File: src/rtl/sar_adc_responder_if.sv
// Conversion-side bundle of the SAR ADC responder: requester handshake
// (CLK_ADC, RSTN_ADC, ADC, ADC_RDY) plus the analog front-end hooks
// (COMP, DAC_CODE, SH, BUSY).
interface sar_adc_responder_if #(
   parameter int CADC_WIDTH = 10
);
   logic                  CLK_ADC;
   logic                  RSTN_ADC;
   logic                  COMP;
   logic [CADC_WIDTH-1:0] DAC_CODE;
   logic                  SH;
   logic                  BUSY;
   logic [CADC_WIDTH-1:0] ADC;
   logic                  ADC_RDY;

   // The responder consumes the step clock, release and comparator result
   modport slave (
      input  CLK_ADC, RSTN_ADC, COMP,
      output DAC_CODE, SH, BUSY, ADC, ADC_RDY
   );

   // The requester / front-end side drives the opposite directions
   modport master (
      output CLK_ADC, RSTN_ADC, COMP,
      input  DAC_CODE, SH, BUSY, ADC, ADC_RDY
   );
endinterface

File: src/rtl/sar_adc_responder.sv
// SAR ADC responder: one successive-approximation step per rising edge of
// CLK_ADC (sampled in the CLK domain), optional averaging of 2^AVG_LOG
// conversions, result held on ADC with ADC_RDY until the requester drops
// RSTN_ADC.
module sar_adc_responder #(
   parameter int CADC_WIDTH = 10,
   parameter int AVG_LOG    = 0
) (
   input  logic               CLK,
   input  logic               RST_N,
   sar_adc_responder_if.slave link
);

   localparam int IDX_W = (CADC_WIDTH > 1) ? $clog2(CADC_WIDTH) : 1;
   localparam int ACC_W = CADC_WIDTH + AVG_LOG;
   localparam int CNT_W = AVG_LOG + 1;

   localparam logic [CNT_W-1:0]      CNT_LAST = CNT_W'((1 << AVG_LOG) - 1);
   localparam logic [CADC_WIDTH-1:0] MSB_CODE = {1'b1, {(CADC_WIDTH-1){1'b0}}};
   localparam logic [IDX_W-1:0]      IDX_TOP  = IDX_W'(CADC_WIDTH - 1);

   typedef enum logic [1:0] {
      IDLE,
      SAMPLE,
      CONV,
      DONE
   } state_t;

   state_t                  state;
   logic                    clk_adc_q;
   logic [IDX_W-1:0]        bit_idx;
   logic [ACC_W-1:0]        acc;
   logic [CNT_W-1:0]        avg_cnt;

   logic                    tick;
   logic [CADC_WIDTH-1:0]   decided;
   logic [CADC_WIDTH-1:0]   next_bit;
   logic [ACC_W-1:0]        acc_sum;
   logic [CADC_WIDTH-1:0]   avg_code;

   assign tick = link.CLK_ADC & ~clk_adc_q;

   // Resolve the current trial bit from COMP and prepare the next trial bit and averaged result
   always_comb begin
      decided  = link.DAC_CODE;
      next_bit = '0;
      if (!link.COMP) begin
         decided[bit_idx] = 1'b0;
      end
      if (bit_idx != '0) begin
         next_bit[bit_idx - IDX_W'(1)] = 1'b1;
      end
      acc_sum  = acc + ACC_W'(decided);
      avg_code = CADC_WIDTH'(acc_sum >> AVG_LOG);
   end

   // Conversion sequencer: requester release beats a step, and steps only advance on a CLK_ADC rising edge
   always_ff @(posedge CLK) begin
      if (!RST_N) begin
         state         <= IDLE;
         clk_adc_q     <= 1'b0;
         bit_idx       <= '0;
         acc           <= '0;
         avg_cnt       <= '0;
         link.DAC_CODE <= '0;
         link.ADC      <= '0;
         link.SH       <= 1'b0;
         link.BUSY     <= 1'b0;
         link.ADC_RDY  <= 1'b0;
      end else begin
         clk_adc_q <= link.CLK_ADC;
         if (!link.RSTN_ADC) begin
            state         <= IDLE;
            bit_idx       <= '0;
            acc           <= '0;
            avg_cnt       <= '0;
            link.DAC_CODE <= '0;
            link.SH       <= 1'b0;
            link.BUSY     <= 1'b0;
            link.ADC_RDY  <= 1'b0;
         end else if (tick) begin
            unique case (state)
               IDLE: begin
                  state        <= SAMPLE;
                  link.SH      <= 1'b1;
                  link.BUSY    <= 1'b1;
                  link.ADC_RDY <= 1'b0;
               end
               SAMPLE: begin
                  state         <= CONV;
                  link.SH       <= 1'b0;
                  bit_idx       <= IDX_TOP;
                  link.DAC_CODE <= MSB_CODE;
               end
               CONV: begin
                  if (bit_idx != '0) begin
                     link.DAC_CODE <= decided | next_bit;
                     bit_idx       <= bit_idx - IDX_W'(1);
                  end else if (avg_cnt < CNT_LAST) begin
                     acc           <= acc_sum;
                     avg_cnt       <= avg_cnt + CNT_W'(1);
                     link.DAC_CODE <= '0;
                     link.SH       <= 1'b1;
                     state         <= SAMPLE;
                  end else begin
                     link.ADC      <= avg_code;
                     link.ADC_RDY  <= 1'b1;
                     link.BUSY     <= 1'b0;
                     link.DAC_CODE <= '0;
                     acc           <= '0;
                     avg_cnt       <= '0;
                     state         <= DONE;
                  end
               end
               DONE: begin
                  state <= DONE;
               end
               default: begin
                  state <= IDLE;
               end
            endcase
         end
      end
   end

endmodule

File: src/flat_wrapper.sv
// flat-port wrapper written by rule: the top's interface ports become plain ports
module sar_adc_responder_flat 
#(
   parameter int CADC_WIDTH = 10,
   parameter int AVG_LOG    = 0
)
  (CLK, RST_N, link_CLK_ADC, link_RSTN_ADC, link_COMP, link_DAC_CODE, link_SH, link_BUSY, link_ADC, link_ADC_RDY);
  sar_adc_responder_if #(.CADC_WIDTH(CADC_WIDTH)) link_i ();
  input  logic CLK;
  input  logic RST_N;
  input wire logic [$bits(link_i.CLK_ADC)-1:0] link_CLK_ADC;
  input wire logic [$bits(link_i.RSTN_ADC)-1:0] link_RSTN_ADC;
  input wire logic [$bits(link_i.COMP)-1:0] link_COMP;
  output wire logic [$bits(link_i.DAC_CODE)-1:0] link_DAC_CODE;
  output wire logic [$bits(link_i.SH)-1:0] link_SH;
  output wire logic [$bits(link_i.BUSY)-1:0] link_BUSY;
  output wire logic [$bits(link_i.ADC)-1:0] link_ADC;
  output wire logic [$bits(link_i.ADC_RDY)-1:0] link_ADC_RDY;
  assign link_i.CLK_ADC = link_CLK_ADC;
  assign link_i.RSTN_ADC = link_RSTN_ADC;
  assign link_i.COMP = link_COMP;
  assign link_DAC_CODE = link_i.DAC_CODE;
  assign link_SH = link_i.SH;
  assign link_BUSY = link_i.BUSY;
  assign link_ADC = link_i.ADC;
  assign link_ADC_RDY = link_i.ADC_RDY;
  sar_adc_responder #(.CADC_WIDTH(CADC_WIDTH), .AVG_LOG(AVG_LOG)) u_core (.CLK(CLK), .RST_N(RST_N), .link(link_i));
endmodule
File: config.mk
export PLATFORM = asap7
export DESIGN_NAME = sar_adc_responder_flat
export DESIGN_NICKNAME = d
export VERILOG_FILES = /design/src/rtl/sar_adc_responder_if.sv /design/src/rtl/sar_adc_responder.sv /design/src/flat_wrapper.sv
export SDC_FILE = /design/constraint.sdc
export NUM_CORES = 1
export LEC_CHECK = 0
export ABC_AREA = 1
export BUFFER_PORTS_ARGS = -buffer_cell BUFx2_ASAP7_75t_R
export CAP_MARGIN = 10
export CORE_UTILIZATION = 35
export CORNER = BC
export CTS_CLUSTER_DIAMETER = 50
export DETAILED_ROUTE_END_ITERATION = 8
export GPL_TIMING_DRIVEN = 0
export PLACE_DENSITY = 0.58
export SLEW_MARGIN = 10
export SYNTH_ARGS = -nofsm -noshare
export SYNTH_HDL_FRONTEND = slang
export SYNTH_SLANG_ARGS = --single-unit
File: constraint.sdc
# times in ps, capacitances in fF
create_clock -name CLK -period 180 [get_ports CLK]
set_input_delay 36 -clock CLK [delete_from_list [all_inputs] [get_ports CLK]]
set_output_delay 36 -clock CLK [all_outputs]
set_load 2 [all_outputs]
==> out/metrics.sh, run 1 <==
STATUS='complete, no violations'
AVGVIACOUNTPERCELL=5.47
MAX_SLEW_HEADROOM_AT_THE_WORST_PIN_PCT=72.3
POWER.SHARE.SEQUENTIAL_PCT=52.8
SYNTH.DISTINCT_CELLS=19
VDD_DROP_MAX_mV=3.45
PLACED_CELLS_INCL_TAPS=298
ANT_NETS=0
FINISH.NET_COUNT=256
PLACE.GP.CONGESTION=0.495
SYNTH_TOP_CELL_AREA_SHARE_PCT=34.5
YOSYS_WARNINGS=1
N_FILL_CELL=393
FP.DIEH_UM=10.5
CLOCKPOWERSHARE_PCT=38.8
MULTI_INPUT_AREA_SQ_UM=14.6
YOSYS_MOST_USED_DFF='DFFHQNx1_ASAP7_75t_R'
M4WIRELENGTH_UM=19
REGISTER_AREA_SQ_UM=8.79
DETAILEDROUTE.FIRSTPASSITERATIONCOUNT=2
IO_BUFFER_COUNT=27
FINALSETUPVIOLCOUNT=0
FIRST_GLOBAL_VIAS=1631
CP_DATA_REQUIRED_TIME_PS=205
CELLPOWERDENSITY_nW_PER_UM2=15500
POWER_SWITCHING_uW=120
CAP_VIOL_MAX_COUNT=0
CELLLEAKAGEPOWER_uW=0.0192
DRIVE_GT1_SHARE_PCT=27.8
PLACEMENT_ROWS=31
CLOCK_TREE_FROM_TRITONCTS='done'
SYNTH.FF_LATCH_COUNT=30
DIE-WIDTH_UM=10.5
H_TREE_LEVELS=2
YOSYS-TOP-CELLS-COUNT='AOI21x1_ASAP7_75t_R, INVx1_ASAP7_75t_R, NAND2x1_ASAP7_75t_R'
MAX_SLEW.WORST_PIN.SLEW_PS=88.6
SYNTHESIS.INSTANCES=209
AVGROUTEDWIREPERCELL_UM=1.42
TIMING.CRITICAL_PATH.FANOUT_MAX=10
SYNTHESIS.AREA_SQ_UM=25.4
SYN_AREA_PER_CELL_SQ_UM=0.121
CRITICAL_PATH_ARRIVAL_PS=201
CRITPATHKIND='flip-flop to flip-flop'
DRC_MARKERS=0
FIN_SETUP_TNS_PS=0
COMBINATIONALPOWERSHARE_PCT=8.5
DRT-M2-WL_UM=189
MIN_PERIOD_OVER_PERIOD_PCT=97.4
FIN_TOTAL_PWR_uW=480
CLK_PIN_SLEW_PS=22
FINAL_WORST_CLOCK_SKEW_PS=2.97
FINAL_PERIOD_MINUS_WORST_SETUP_SLACK_PS=175
CTS_NUM_SINKS=30
GRT-OVFL-TOTAL=0
VIAS=1717
CRITICAL_PATH.SLOWEST_CELL='DFFHQNx2_ASAP7_75t_R'
M3_LENGTH_UM=219
CLKLATENCYLATEPIN_PS=37
SEQ_AREA_FRAC_SYNTH_PCT=34.5
FINALNONFILLERCELLS=314
DETAILED_PLACE_HPWL_UM=354
GRT_FIRST_PASS_WIRELENGTH_UM=752
HOLD_VIOL=0
NUM_ANTENNA_CELLS=0
CORE_REGION_AREA_SQ_UM=71.0
DRT-TOTAL-WL_UM=447
SETUP.WORST_PATH.START_CLASS='flip-flop'
GRT.TOTAL_USAGE_PCT=5.30
WORSTSETUPENDPOINTTYPE='flip-flop'
CTS_ROOT_BUF='BUFx2_ASAP7_75t_R'
INITIALDRTVIOLATIONCOUNT=31
SYNTH_LARGEST_AREA_CELL='DFFHQNx1_ASAP7_75t_R'
CTS_BUFFER_DEPTH=2
ASYNC_FLOP_SHARE_PCT=0
POWER.INTERNAL_uW=360
DIE-AREA_SQ_UM=111
RSZ0062_AT_GRT='no'
FMAX_MHz=5710
SYN_TO_FINAL_GROWTH_PCT=22.0
TIMING.HOLD.WORST.CLASS='input pin to flip-flop'
CTS_HOLD_BUFFERS=0
MAXIMUM_NUMBER_OF_PINS_ON_ONE_NET_BEFORE_GLOBAL_ROUTE_REPAIR=11
CTS-BUFFERS-INSERTED=5
CRITPATHMAXSTAGEDELAY_PS=55
REPORT.FINAL.SLEW_VIOL_COUNT=0
MAPPEDNETLISTNETS=214
POWER.SHARE.SWITCHING_PCT=25.0
STARTING_DENSITY_PCT=35.8
CRITICAL_PATH.CELL_CHAIN='NAND2x2 > NOR2x2 > NAND2x1 > BUFx3 > OAI21x1 > AOI21x1'
IO-PIN-COUNT=28
YOSYS-TOP-CELLS-AREA='DFFHQNx1_ASAP7_75t_R, AOI21x1_ASAP7_75t_R, OAI21x1_ASAP7_75t_R, NAND2x1_ASAP7_75t_R, INVx1_ASAP7_75t_R'
[layout by cell type, fill, tap and decap left out]
master                count
NOR3x2_ASAP7_75t_R        1
INVx3_ASAP7_75t_R         1
NOR2x1_ASAP7_75t_R       15
BUFx6f_ASAP7_75t_R        1
AND3x1_ASAP7_75t_R        2
AO21x1_ASAP7_75t_R        3
INVx2_ASAP7_75t_R         1
DFFHQNx2_ASAP7_75t_R      3
NAND2x1_ASAP7_75t_R      32
DFFHQNx1_ASAP7_75t_R     27
BUFx3_ASAP7_75t_R        10
NOR2x2_ASAP7_75t_R        5
OA21x2_ASAP7_75t_R        1
INVx1_ASAP7_75t_R        36
OAI21x1_ASAP7_75t_R      28
BUFx12_ASAP7_75t_R        1
AOI21x1_ASAP7_75t_R      37
BUFx2_ASAP7_75t_R        35
BUFx4f_ASAP7_75t_R        2
AND2x2_ASAP7_75t_R        5
NAND3x1_ASAP7_75t_R       2
NAND2x2_ASAP7_75t_R       4
[worst paths after layout]
check | slack, ps | endpoint | from | cells past startpoint
min | 10 | u_core.clk_adc_q | link_CLK_ADC | 2
max | 5 | u_core.link.ADC[0] | u_core.bit_idx[0] | 6
max reg2reg | 5 | u_core.link.ADC[0] | u_core.bit_idx[0] | 6
min reg2reg | 37 | u_core.link.BUSY | u_core.link.BUSY | 1
[sequential cells by signal, summed over array words and instances (netlist names)]
| register | count |
|---|---|
| u_core.bit_idx | 4 |
| u_core.link.DAC_CODE | 10 |
| u_core.state | 2 |
| u_core.clk_adc_q | 1 |
| u_core.link.ADC | 10 |
| u_core.link.BUSY | 1 |
| u_core.link.SH | 1 |
| u_core.link.ADC_RDY | 1 |
[final cells by class]
cell class,count,share of cell area [%]
multi-input cells,135,47.2
flip-flops and latches,30,28.4
repair buffers,35,8.62
well taps,62,5.84
inverters,38,5.51
clock buffers,8,2.54
plain buffers,6,1.89
[critical path: cells and delay by family (launching register included)]
family	cells	cell delay, ps
AO/OA/AOI/OAI	2	20
flip-flops	1	55
AND/OR/NAND/NOR	3	57
buffers and inverters	1	26
[power by group through the flow]
stage / registers (uW) / logic, uW / clock network, uW
after detailed placement: 263 / 39.0 / 0
after CTS: 253 / 39.9 / 189
final: 253 / 40.7 / 186
after global placement: 263 / 39.2 / 0
after floorplan: 263 / 32.0 / 0
after global routing: 253 / 42.9 / 196
[cell families after synthesis]
family | count (synthesis) | share of synthesized area [%]
buf+inv | 44 | 8.97
compound gates | 69 | 31.3
simple gates | 66 | 25.2
flops | 30 | 34.5
[through the flow]
step | area (sq um) | util, % | hold WS, ps | worst slack [ps]
CTS | 30.4 | 42.8 | 9.69 | 0.340
detailed placement | 29.1 | 41.1 | 36.7 | -5.97
global placement | 29.1 | 41.1 | 36.2 | -4.67
floorplan | 25.4 | - | 35.2 | 8.02
global route | 30.9 | 43.6 | 8.51 | 0.698
finish | 30.9 | 43.6 | 10.4 | 4.77
[metal layers]
metal	share of wire [%]	global-route usage, %
M2	42	12.1
M3	49	9.97
M4	4.3	1.29
M5	4.3	2.60
M6	0	0
M7	0	0
[what timing repair did]
item                       in CTS  in global routing
setup endpoints to repair      21                 16
setup buffers                   3                  5
hold endpoints to repair        0                  0
pin swaps                       2                  1
resized for setup               3                  4
(Power assumes the default switching activity.)
==> inputs of run 2 (changes only) <==
ABC_AREA = default   (was 1)
==> run 2 against run 1 <==
  * Cell area fell by 8.2%
  * Routed wire length grew 11%
  * Combinational power is 6.9% lower
  * Count of clock-buffer cells in the layout unchanged
  * Sequential share of layout area up 2.4 points
  * Hold slack better by 1.3 ps
  * Final cell count fell by 8.3%
  * Non-clock buffer count fell by 3
  * Critical endpoint is now u_core.link.DAC_CODE[1]
  * Register-to-register slack about the same
  * Clock skew rose by 0.63 ps
==> out/metrics.sh, run 2 <==
CRITICAL_PATH.CELL_CHAIN='BUFx4f > AND4x2 > OR4x1 > BUFx3 > AO221x1 > AOI21x1'
CRITICAL_PATH.REG2REG.STARTPOINT='u_core.bit_idx[0]'
FIRST_GLOBAL_VIAS=1738
CELLPOWERDENSITY_nW_PER_UM2=16900
HOLDPATHEND='u_core.clk_adc_q'
WORSTSETUPENDPOINTTYPE='flip-flop'
R2R_SLACK_PS=4
DETAILEDPLACE.WORSTSLACK_PS=0.488
DIE-WIDTH_UM=10.3
SYNTH_TOP_CELL_AREA_SHARE_PCT=36.7
IO-PIN-COUNT=28
AVGVIACOUNTPERCELL=6.33
R2R-END='u_core.link.DAC_CODE[1]'
DRT-TOTAL-WL_UM=497
ASYNC_FLOP_SHARE_PCT=0
CTS-BUFFERS-INSERTED=5
SYN_AREA_PER_CELL_SQ_UM=0.124
STATUS='complete, no violations'
MAPPEDNETLISTNETS=198
MIN_PERIOD_OVER_PERIOD_PCT=97.7
CTS_NUM_SINKS=30
POWER.INTERNAL_uW=362
FINAL.SETUP.WORST_SLACK_PS=4.14
CRITICAL_PATH_ARRIVAL_PS=200
SUM_OF_BUFFERS_AND_INVERTERS_ON_THE_CRITICAL_PATH=2
CRITICAL_PATH.SLOWEST_CELL='DFFHQNx1_ASAP7_75t_R'
CLOCKPOWERSHARE_PCT=39.0
HOLD_VIOL=0
CLKLATENCYLATEPIN_PS=38
CORE_REGION_AREA_SQ_UM=66.5
SYN_TO_FINAL_GROWTH_PCT=19.0
GRT_FIRST_PASS_WIRELENGTH_UM=809
VDD_DROP_MAX_mV=4.61
SYNTH.FF_LATCH_COUNT=30
GRT-OVFL-TOTAL=0
SYNTHESIS.INSTANCES=193
VIAS=1823
HP_START='link_CLK_ADC'
FINAL_WORST_CLOCK_SKEW_PS=3.60
FINISH.NET_COUNT=232
FINAL_COMMON_CELL='BUFx2_ASAP7_75t_R'
FINALNONFILLERCELLS=288
YOSYS-TOP-CELLS-COUNT='DFFHQNx1_ASAP7_75t_R, INVx1_ASAP7_75t_R, OA21x2_ASAP7_75t_R'
RSZ0062_AT_GRT='no'
PLACE.GP.CONGESTION=0.507
CLOCK_TREE_FROM_TRITONCTS='done'
SETUP.WORST_PATH.START_CLASS='flip-flop'
N_FILL_CELL=365
ANT_NETS=0
FINAL_CELL_AREA_SQ_UM=28.4
CLK_PIN_SLEW_PS=24
MAX_SLEW.WORST_PIN.SLEW_PS=87.8
MIN_PATH_CELLS=2
H_TREE_LEVELS=2
FINAL_CELL_MIX='BUFx2_ASAP7_75t_R, INVx1_ASAP7_75t_R, DFFHQNx1_ASAP7_75t_R'
YOSYS_WARNINGS=1
COMBINATIONALPOWERSHARE_PCT=7.9
DETAILED_PLACE_HPWL_UM=365
MAX_SLEW_HEADROOM_AT_THE_WORST_PIN_PCT=72.6
GRT.TOTAL_USAGE_PCT=6.14
TIMING.HOLD.WORST.CLASS='input pin to flip-flop'
WORSTREGTOREGCELLS=6
FP.DIEH_UM=10.3
LARGESTREGISTERS='u_core.link.ADC: 10 flops, u_core.link.DAC_CODE: 10 flops, u_core.bit_idx: 4 flops'
POWER.SHARE.SEQUENTIAL_PCT=53.1
NUM_ANTENNA_CELLS=0
PLACED_CELL_AREAS_SQ_UM=27.6
MAXIMUM_NUMBER_OF_PINS_ON_ONE_NET_BEFORE_GLOBAL_ROUTE_REPAIR=11
IO_BUFFER_COUNT=27
POWER.SHARE.SWITCHING_PCT=24.5
FMAX_MHz=5690
CRITPATHMAXSTAGEDELAY_PS=39
SEQ_AREA_FRAC_SYNTH_PCT=36.7
CP_DATA_REQUIRED_TIME_PS=204
PLACEMENT_ROWS=30
DRC_MARKERS=0
REPORT.FINAL.SLEW_VIOL_COUNT=0
CTS_BUFFER_DEPTH=2
CTS_ROOT_BUF='BUFx2_ASAP7_75t_R'
FINAL_PERIOD_MINUS_WORST_SETUP_SLACK_PS=176
POWER_SWITCHING_uW=117
TIMING.CRITICAL_PATH.FANOUT_MAX=9
DETAILEDROUTE.FIRSTPASSITERATIONCOUNT=3
FIN_SETUP_TNS_PS=0
SYNTH_LARGEST_AREA_CELL='DFFHQNx1_ASAP7_75t_R'
CTS_SETUP_BUFFERS=0
SYNTH.DISTINCT_CELLS=30
AVGROUTEDWIREPERCELL_UM=1.73
DIE-AREA_SQ_UM=105
TIMING.CRITICAL_PATH.MAX_DELAY_FAMILY='simple AND/OR/NAND/NOR gates'
CELLLEAKAGEPOWER_uW=0.0184
YOSYS_MOST_USED_DFF='DFFHQNx1_ASAP7_75t_R'
FIN_TOTAL_PWR_uW=479
YOSYS-TOP-CELLS-AREA='DFFHQNx1_ASAP7_75t_R, OA21x2_ASAP7_75t_R, INVx1_ASAP7_75t_R, NOR2x1_ASAP7_75t_R, AO21x1_ASAP7_75t_R'
STARTING_DENSITY_PCT=35.9
INITIALDRTVIOLATIONCOUNT=33
SYNTHESIS.AREA_SQ_UM=23.9
PLACED_CELLS_INCL_TAPS=280
FINALSETUPVIOLCOUNT=0
CRITPATHKIND='flip-flop to flip-flop'
CAP_VIOL_MAX_COUNT=0
DRIVE_GT1_SHARE_PCT=39.9
-- run 2: cell count changes in the layout (fill, tap and decap cells not counted), sizes merged, moves of 5 or more --
| cell | delta |
|---|---|
| AOI21 | -32 |
| NAND2 | -29 |
| OAI21 | -28 |
| OA21 | +20 |
| AO21 | +11 |
| AND5 | +9 |
| INV | -8 |
| AND4 | +7 |
| OR4 | +6 |
| AND2 | +5 |
| NOR2 | -5 |
-- run 2: routing by layer --
| layer | GRT usage, % | up-vias | wire length (um) |
|---|---|---|---|
| M7 | 0 | - | 0 |
| M6 | 0 | 0 | 0 |
| M5 | 1.70 | 0 | 12 |
| M4 | 2.39 | 17 | 40 |
| M3 | 11.9 | 76 | 232 |
| M2 | 13.9 | 984 | 211 |
| M1 | - | 746 | - |
-- run 2: final cells by class --
class / instances / area [sq um] / area share [%]
Timing Repair Buffer: 27 / 1.97 / 6.93
Clock buffer: 8 / 0.787 / 2.77
Inverter: 30 / 1.33 / 4.67
Tap cell: 60 / 1.75 / 6.16
Sequential cell: 30 / 8.76 / 30.9
Buffer: 11 / 1.02 / 3.59
Multi-Input combinational cell: 122 / 12.8 / 45.0
-- run 2: cells by family after synthesis --
group                  synth area share (%)
XOR/XNOR                              0.672
buffers and inverters                  9.77
AO/OA/AOI/OAI                          25.6
AND/OR/NAND/NOR                        27.3
flip-flops                             36.7
-- run 2: timing repair --
item,in CTS,in global routing
hold buffers,0,0
endpoints found under the hold margin,0,0
setup endpoints to repair,2,5
pin swaps,0,2
resized for setup,1,1
-- run 2: per-stage QoR --
stage / utilization, % / hold slack [ps]
after floorplan: - / 38.2
after global placement: 41.5 / 46.2
after detailed placement: 41.5 / 46.7
after CTS: 42.7 / 11.9
after global routing: 42.7 / 10.7
final: 42.7 / 11.7
-- run 2: power by group through the flow --
stage               sequential (uW)  clock, uW  combinational [uW]
floorplan                       264          0                28.7
global placement                264          0                38.0
detailed placement              264          0                37.9
CTS                             254        190                38.0
global route                    254        197                39.6
finish                          254        187                37.9
-- run 2: how the worst max path moves through the flow --
stage,from,to,slack [ps],cells after the start
after global routing,u_core.bit_idx[0],u_core.link.DAC_CODE[1],0.9,6
after global placement,u_core.bit_idx[3],u_core.link.ADC[3],-0.6,6
final,u_core.bit_idx[0],u_core.link.DAC_CODE[1],4,6
after detailed placement,u_core.bit_idx[3],u_core.link.ADC[2],0.5,6
after CTS,u_core.bit_idx[3],u_core.link.ADC[2],3,6
after floorplan,u_core.bit_idx[3],u_core.link.ADC[4],12,5
==> inputs of run 3 (changes only) <==
clock period = 170 ps   (was 180 ps; I/O delays follow)
==> run 3 against run 2 <==
  * Final cell count is 3.1% higher
  * Setup slack worse by 3.8 ps
  * Via count is 1.8% higher
  * Power is 6.4% higher
  * Sequential power is 6% higher
  * Hold slack worse by 2.0 ps
  * Sequential share of layout area is 1.2 points lower
  * First-iteration DRC count is 48% lower
  * Critical path type unchanged
  * Critical endpoint unchanged
  * Largest cell class unchanged
==> out/metrics.sh, run 3 (synthesized netlist as in run 2, its figures left out) <==
DETAILED_PLACE_HPWL_UM=365
AVGROUTEDWIREPERCELL_UM=1.69
CRITICAL_PATH.CELL_CHAIN='BUFx6f > AND4x2 > OR4x1 > BUFx6f > AO221x1 > AOI21x1'
CLKLATENCYLATEPIN_PS=38
LARGESTREGISTERS='u_core.link.ADC: 10 flops, u_core.link.DAC_CODE: 10 flops, u_core.bit_idx: 4 flops'
VIAS=1855
GRT-OVFL-TOTAL=0
CRIT_TOP_CELL='BUFx6f_ASAP7_75t_R'
BUSIEST_LAYER='M2'
FINAL_PERIOD_MINUS_WORST_SETUP_SLACK_PS=170
CRITICAL_PATH.REG2REG.STARTPOINT='u_core.bit_idx[0]'
GRTUSAGEM3_PCT=12.2
GRT_FIRST_PASS_WIRELENGTH_UM=812
DRC_MARKERS=0
TIMING.CRITICAL_PATH.MAX_DELAY_FAMILY='simple AND/OR/NAND/NOR gates'
TIMING.HOLD.WORST.CLASS='input pin to flip-flop'
FINISH.NET_COUNT=241
FP.DIEH_UM=10.3
CELLPOWERDENSITY_nW_PER_UM2=17300
VDD_DROP_MAX_mV=4.88
DRT-TOTAL-WL_UM=503
GRT.TOTAL_USAGE_PCT=6.17
CAP_VIOL_MAX_COUNT=0
WORSTREGTOREGCELLS=6
H_TREE_LEVELS=2
CRITICAL_PATH.SLOWEST_CELL='DFFHQNx1_ASAP7_75t_R'
CELLLEAKAGEPOWER_uW=0.0201
CTS_BUFFER_DEPTH=2
SUM_OF_BUFFERS_AND_INVERTERS_ON_THE_CRITICAL_PATH=2
MIN_PERIOD_OVER_PERIOD_PCT=99.8
TIMING.CRITICAL_PATH.DEPTH=6
MAXIMUM_NUMBER_OF_PINS_ON_ONE_NET_BEFORE_GLOBAL_ROUTE_REPAIR=11
NUM_ANTENNA_CELLS=0
CRITPATHKIND='flip-flop to flip-flop'
CTS-BUFFERS-INSERTED=5
R2R-END='u_core.link.DAC_CODE[1]'
TIMING.CRITICAL_PATH.TO='u_core.link.DAC_CODE[1]'
TIMING.CRITICAL_PATH.FANOUT_MAX=9
HOLD-WORST-SLACK_PS=9.66
PLACEMENT_ROWS=30
DIE-AREA_SQ_UM=105
CP_DATA_REQUIRED_TIME_PS=194
R2R_SLACK_PS=0.3
SETUP.WORST_PATH.START='u_core.bit_idx[0]'
MAX_SLEW_HEADROOM_AT_THE_WORST_PIN_PCT=72.8
SETUP.WORST_PATH.START_CLASS='flip-flop'
GLOBAL_ROUTE.USAGE.M2_PCT=13.7
FINAL.SETUP.WORST_SLACK_PS=0.334
CLK_PIN_SLEW_PS=23
AVGVIACOUNTPERCELL=6.25
FINALSETUPVIOLCOUNT=0
CLOCK_TREE_FROM_TRITONCTS='done'
STARTING_DENSITY_PCT=35.9
CTS_ROOT_BUF='BUFx2_ASAP7_75t_R'
IO_BUFFER_COUNT=27
FIRST_GLOBAL_VIAS=1743
RSZ0062_AT_GRT='yes'
IO-PIN-COUNT=28
STATUS='complete, no violations'
PLACE.GP.CONGESTION=0.507
WORSTSETUPENDPOINTTYPE='flip-flop'
INITIALDRTVIOLATIONCOUNT=17
M4_USAGE_PCT=2.39
REPORT.FINAL.SLEW_VIOL_COUNT=0
FMAX_MHz=5890
FINAL_WORST_CLOCK_SKEW_PS=3.32
CTS_NUM_SINKS=30
DETAILEDROUTE.FIRSTPASSITERATIONCOUNT=3
CRITICAL_PATH_ARRIVAL_PS=194
DETAILEDPLACE.WORSTSLACK_PS=-9.51
CRITPATHMAXSTAGEDELAY_PS=40
HOLD_VIOL=0
DIE-WIDTH_UM=10.3
DRIVE_GT1_SHARE_PCT=43.9
ANT_NETS=0
FINAL_COMMON_CELL='BUFx2_ASAP7_75t_R'
MAX_SLEW.WORST_PIN.SLEW_PS=86.9
SYN_TO_FINAL_GROWTH_PCT=23.7
FINAL_CELL_MIX='BUFx2_ASAP7_75t_R, DFFHQNx1_ASAP7_75t_R, INVx1_ASAP7_75t_R'
CORE_REGION_AREA_SQ_UM=66.5
[run 3: cell count changes in the layout (fill, tap and decap cells not counted)]
cell / before / now
BUFx4f_ASAP7_75t_R: 2 / 1
INVx2_ASAP7_75t_R: 1 / 2
NOR2x1_ASAP7_75t_R: 15 / 12
INVx1_ASAP7_75t_R: 29 / 28
BUFx6f_ASAP7_75t_R: 2 / 5
BUFx3_ASAP7_75t_R: 2 / 9
NOR2x2_ASAP7_75t_R: 0 / 3
[run 3: per-stage QoR]
step,utilization (%),cell area [sq um],total power [uW],std cells,setup TNS [ps]
4_1_cts,43.3,28.8,511,291,0
3_5_place_dp,41.5,27.6,320,280,-127
6_report,44.4,29.5,510,297,0
5_1_grt,44.4,29.5,523,297,-8.63
2_1_floorplan,-,23.9,310,193,0
3_3_place_gp,41.5,27.6,320,280,-154
[run 3: cell type report]
class / instances / area (sq um)
fillers: 369 / 37.0
multi-input cells: 122 / 13.0
flip-flops and latches: 30 / 8.76
repair buffers: 36 / 2.81
well taps: 60 / 1.75
inverters: 30 / 1.34
plain buffers: 11 / 1.11
clock buffers: 8 / 0.787
[run 3: how the worst min path moves through the flow]
stage	start	endpoint	slack, ps	cells after the start
after floorplan	RST_N	u_core.clk_adc_q	36	1
after global placement	u_core.link.SH	u_core.link.SH	46	2
after detailed placement	u_core.link.SH	u_core.link.SH	47	2
after CTS	link_CLK_ADC	u_core.clk_adc_q	10	2
after global routing	link_CLK_ADC	u_core.clk_adc_q	9	2
final	RST_N	u_core.clk_adc_q	10	2
[run 3: routing by layer]
metal | vias up | wire [um]
M1 | 764 | -
M4 | 16 | 40
M5 | 0 | 11
M2 | 1008 | 213
M3 | 67 | 237
M7 | - | 0
M6 | 0 | 0
[run 3: power by group]
group	internal, uW	total [uW]	switching (uW)
Clock	101	198	97.2
Sequential	267	269	1.94
Combinational	18.0	43.1	25.1
Total	386	510	124
[run 3: worst register-to-register path, stage delays in order (launching register included)]
cell,delay (ps)
DFFHQNx1_ASAP7_75t_R,40
BUFx6f_ASAP7_75t_R,17
AND4x2_ASAP7_75t_R,18
OR4x1_ASAP7_75t_R,30
BUFx6f_ASAP7_75t_R,17
AO221x1_ASAP7_75t_R,27
AOI21x1_ASAP7_75t_R,8
[run 3: what timing repair did]
| item | in CTS | in global routing |
|---|---|---|
| endpoints found under the setup margin | 20 | 8 |
| pin swaps | 2 | 1 |
| setup buffers | 2 | 6 |
| hold buffers | 0 | 0 |
| gates cloned | 1 | 0 |
| gates resized for setup | 7 | 4 |
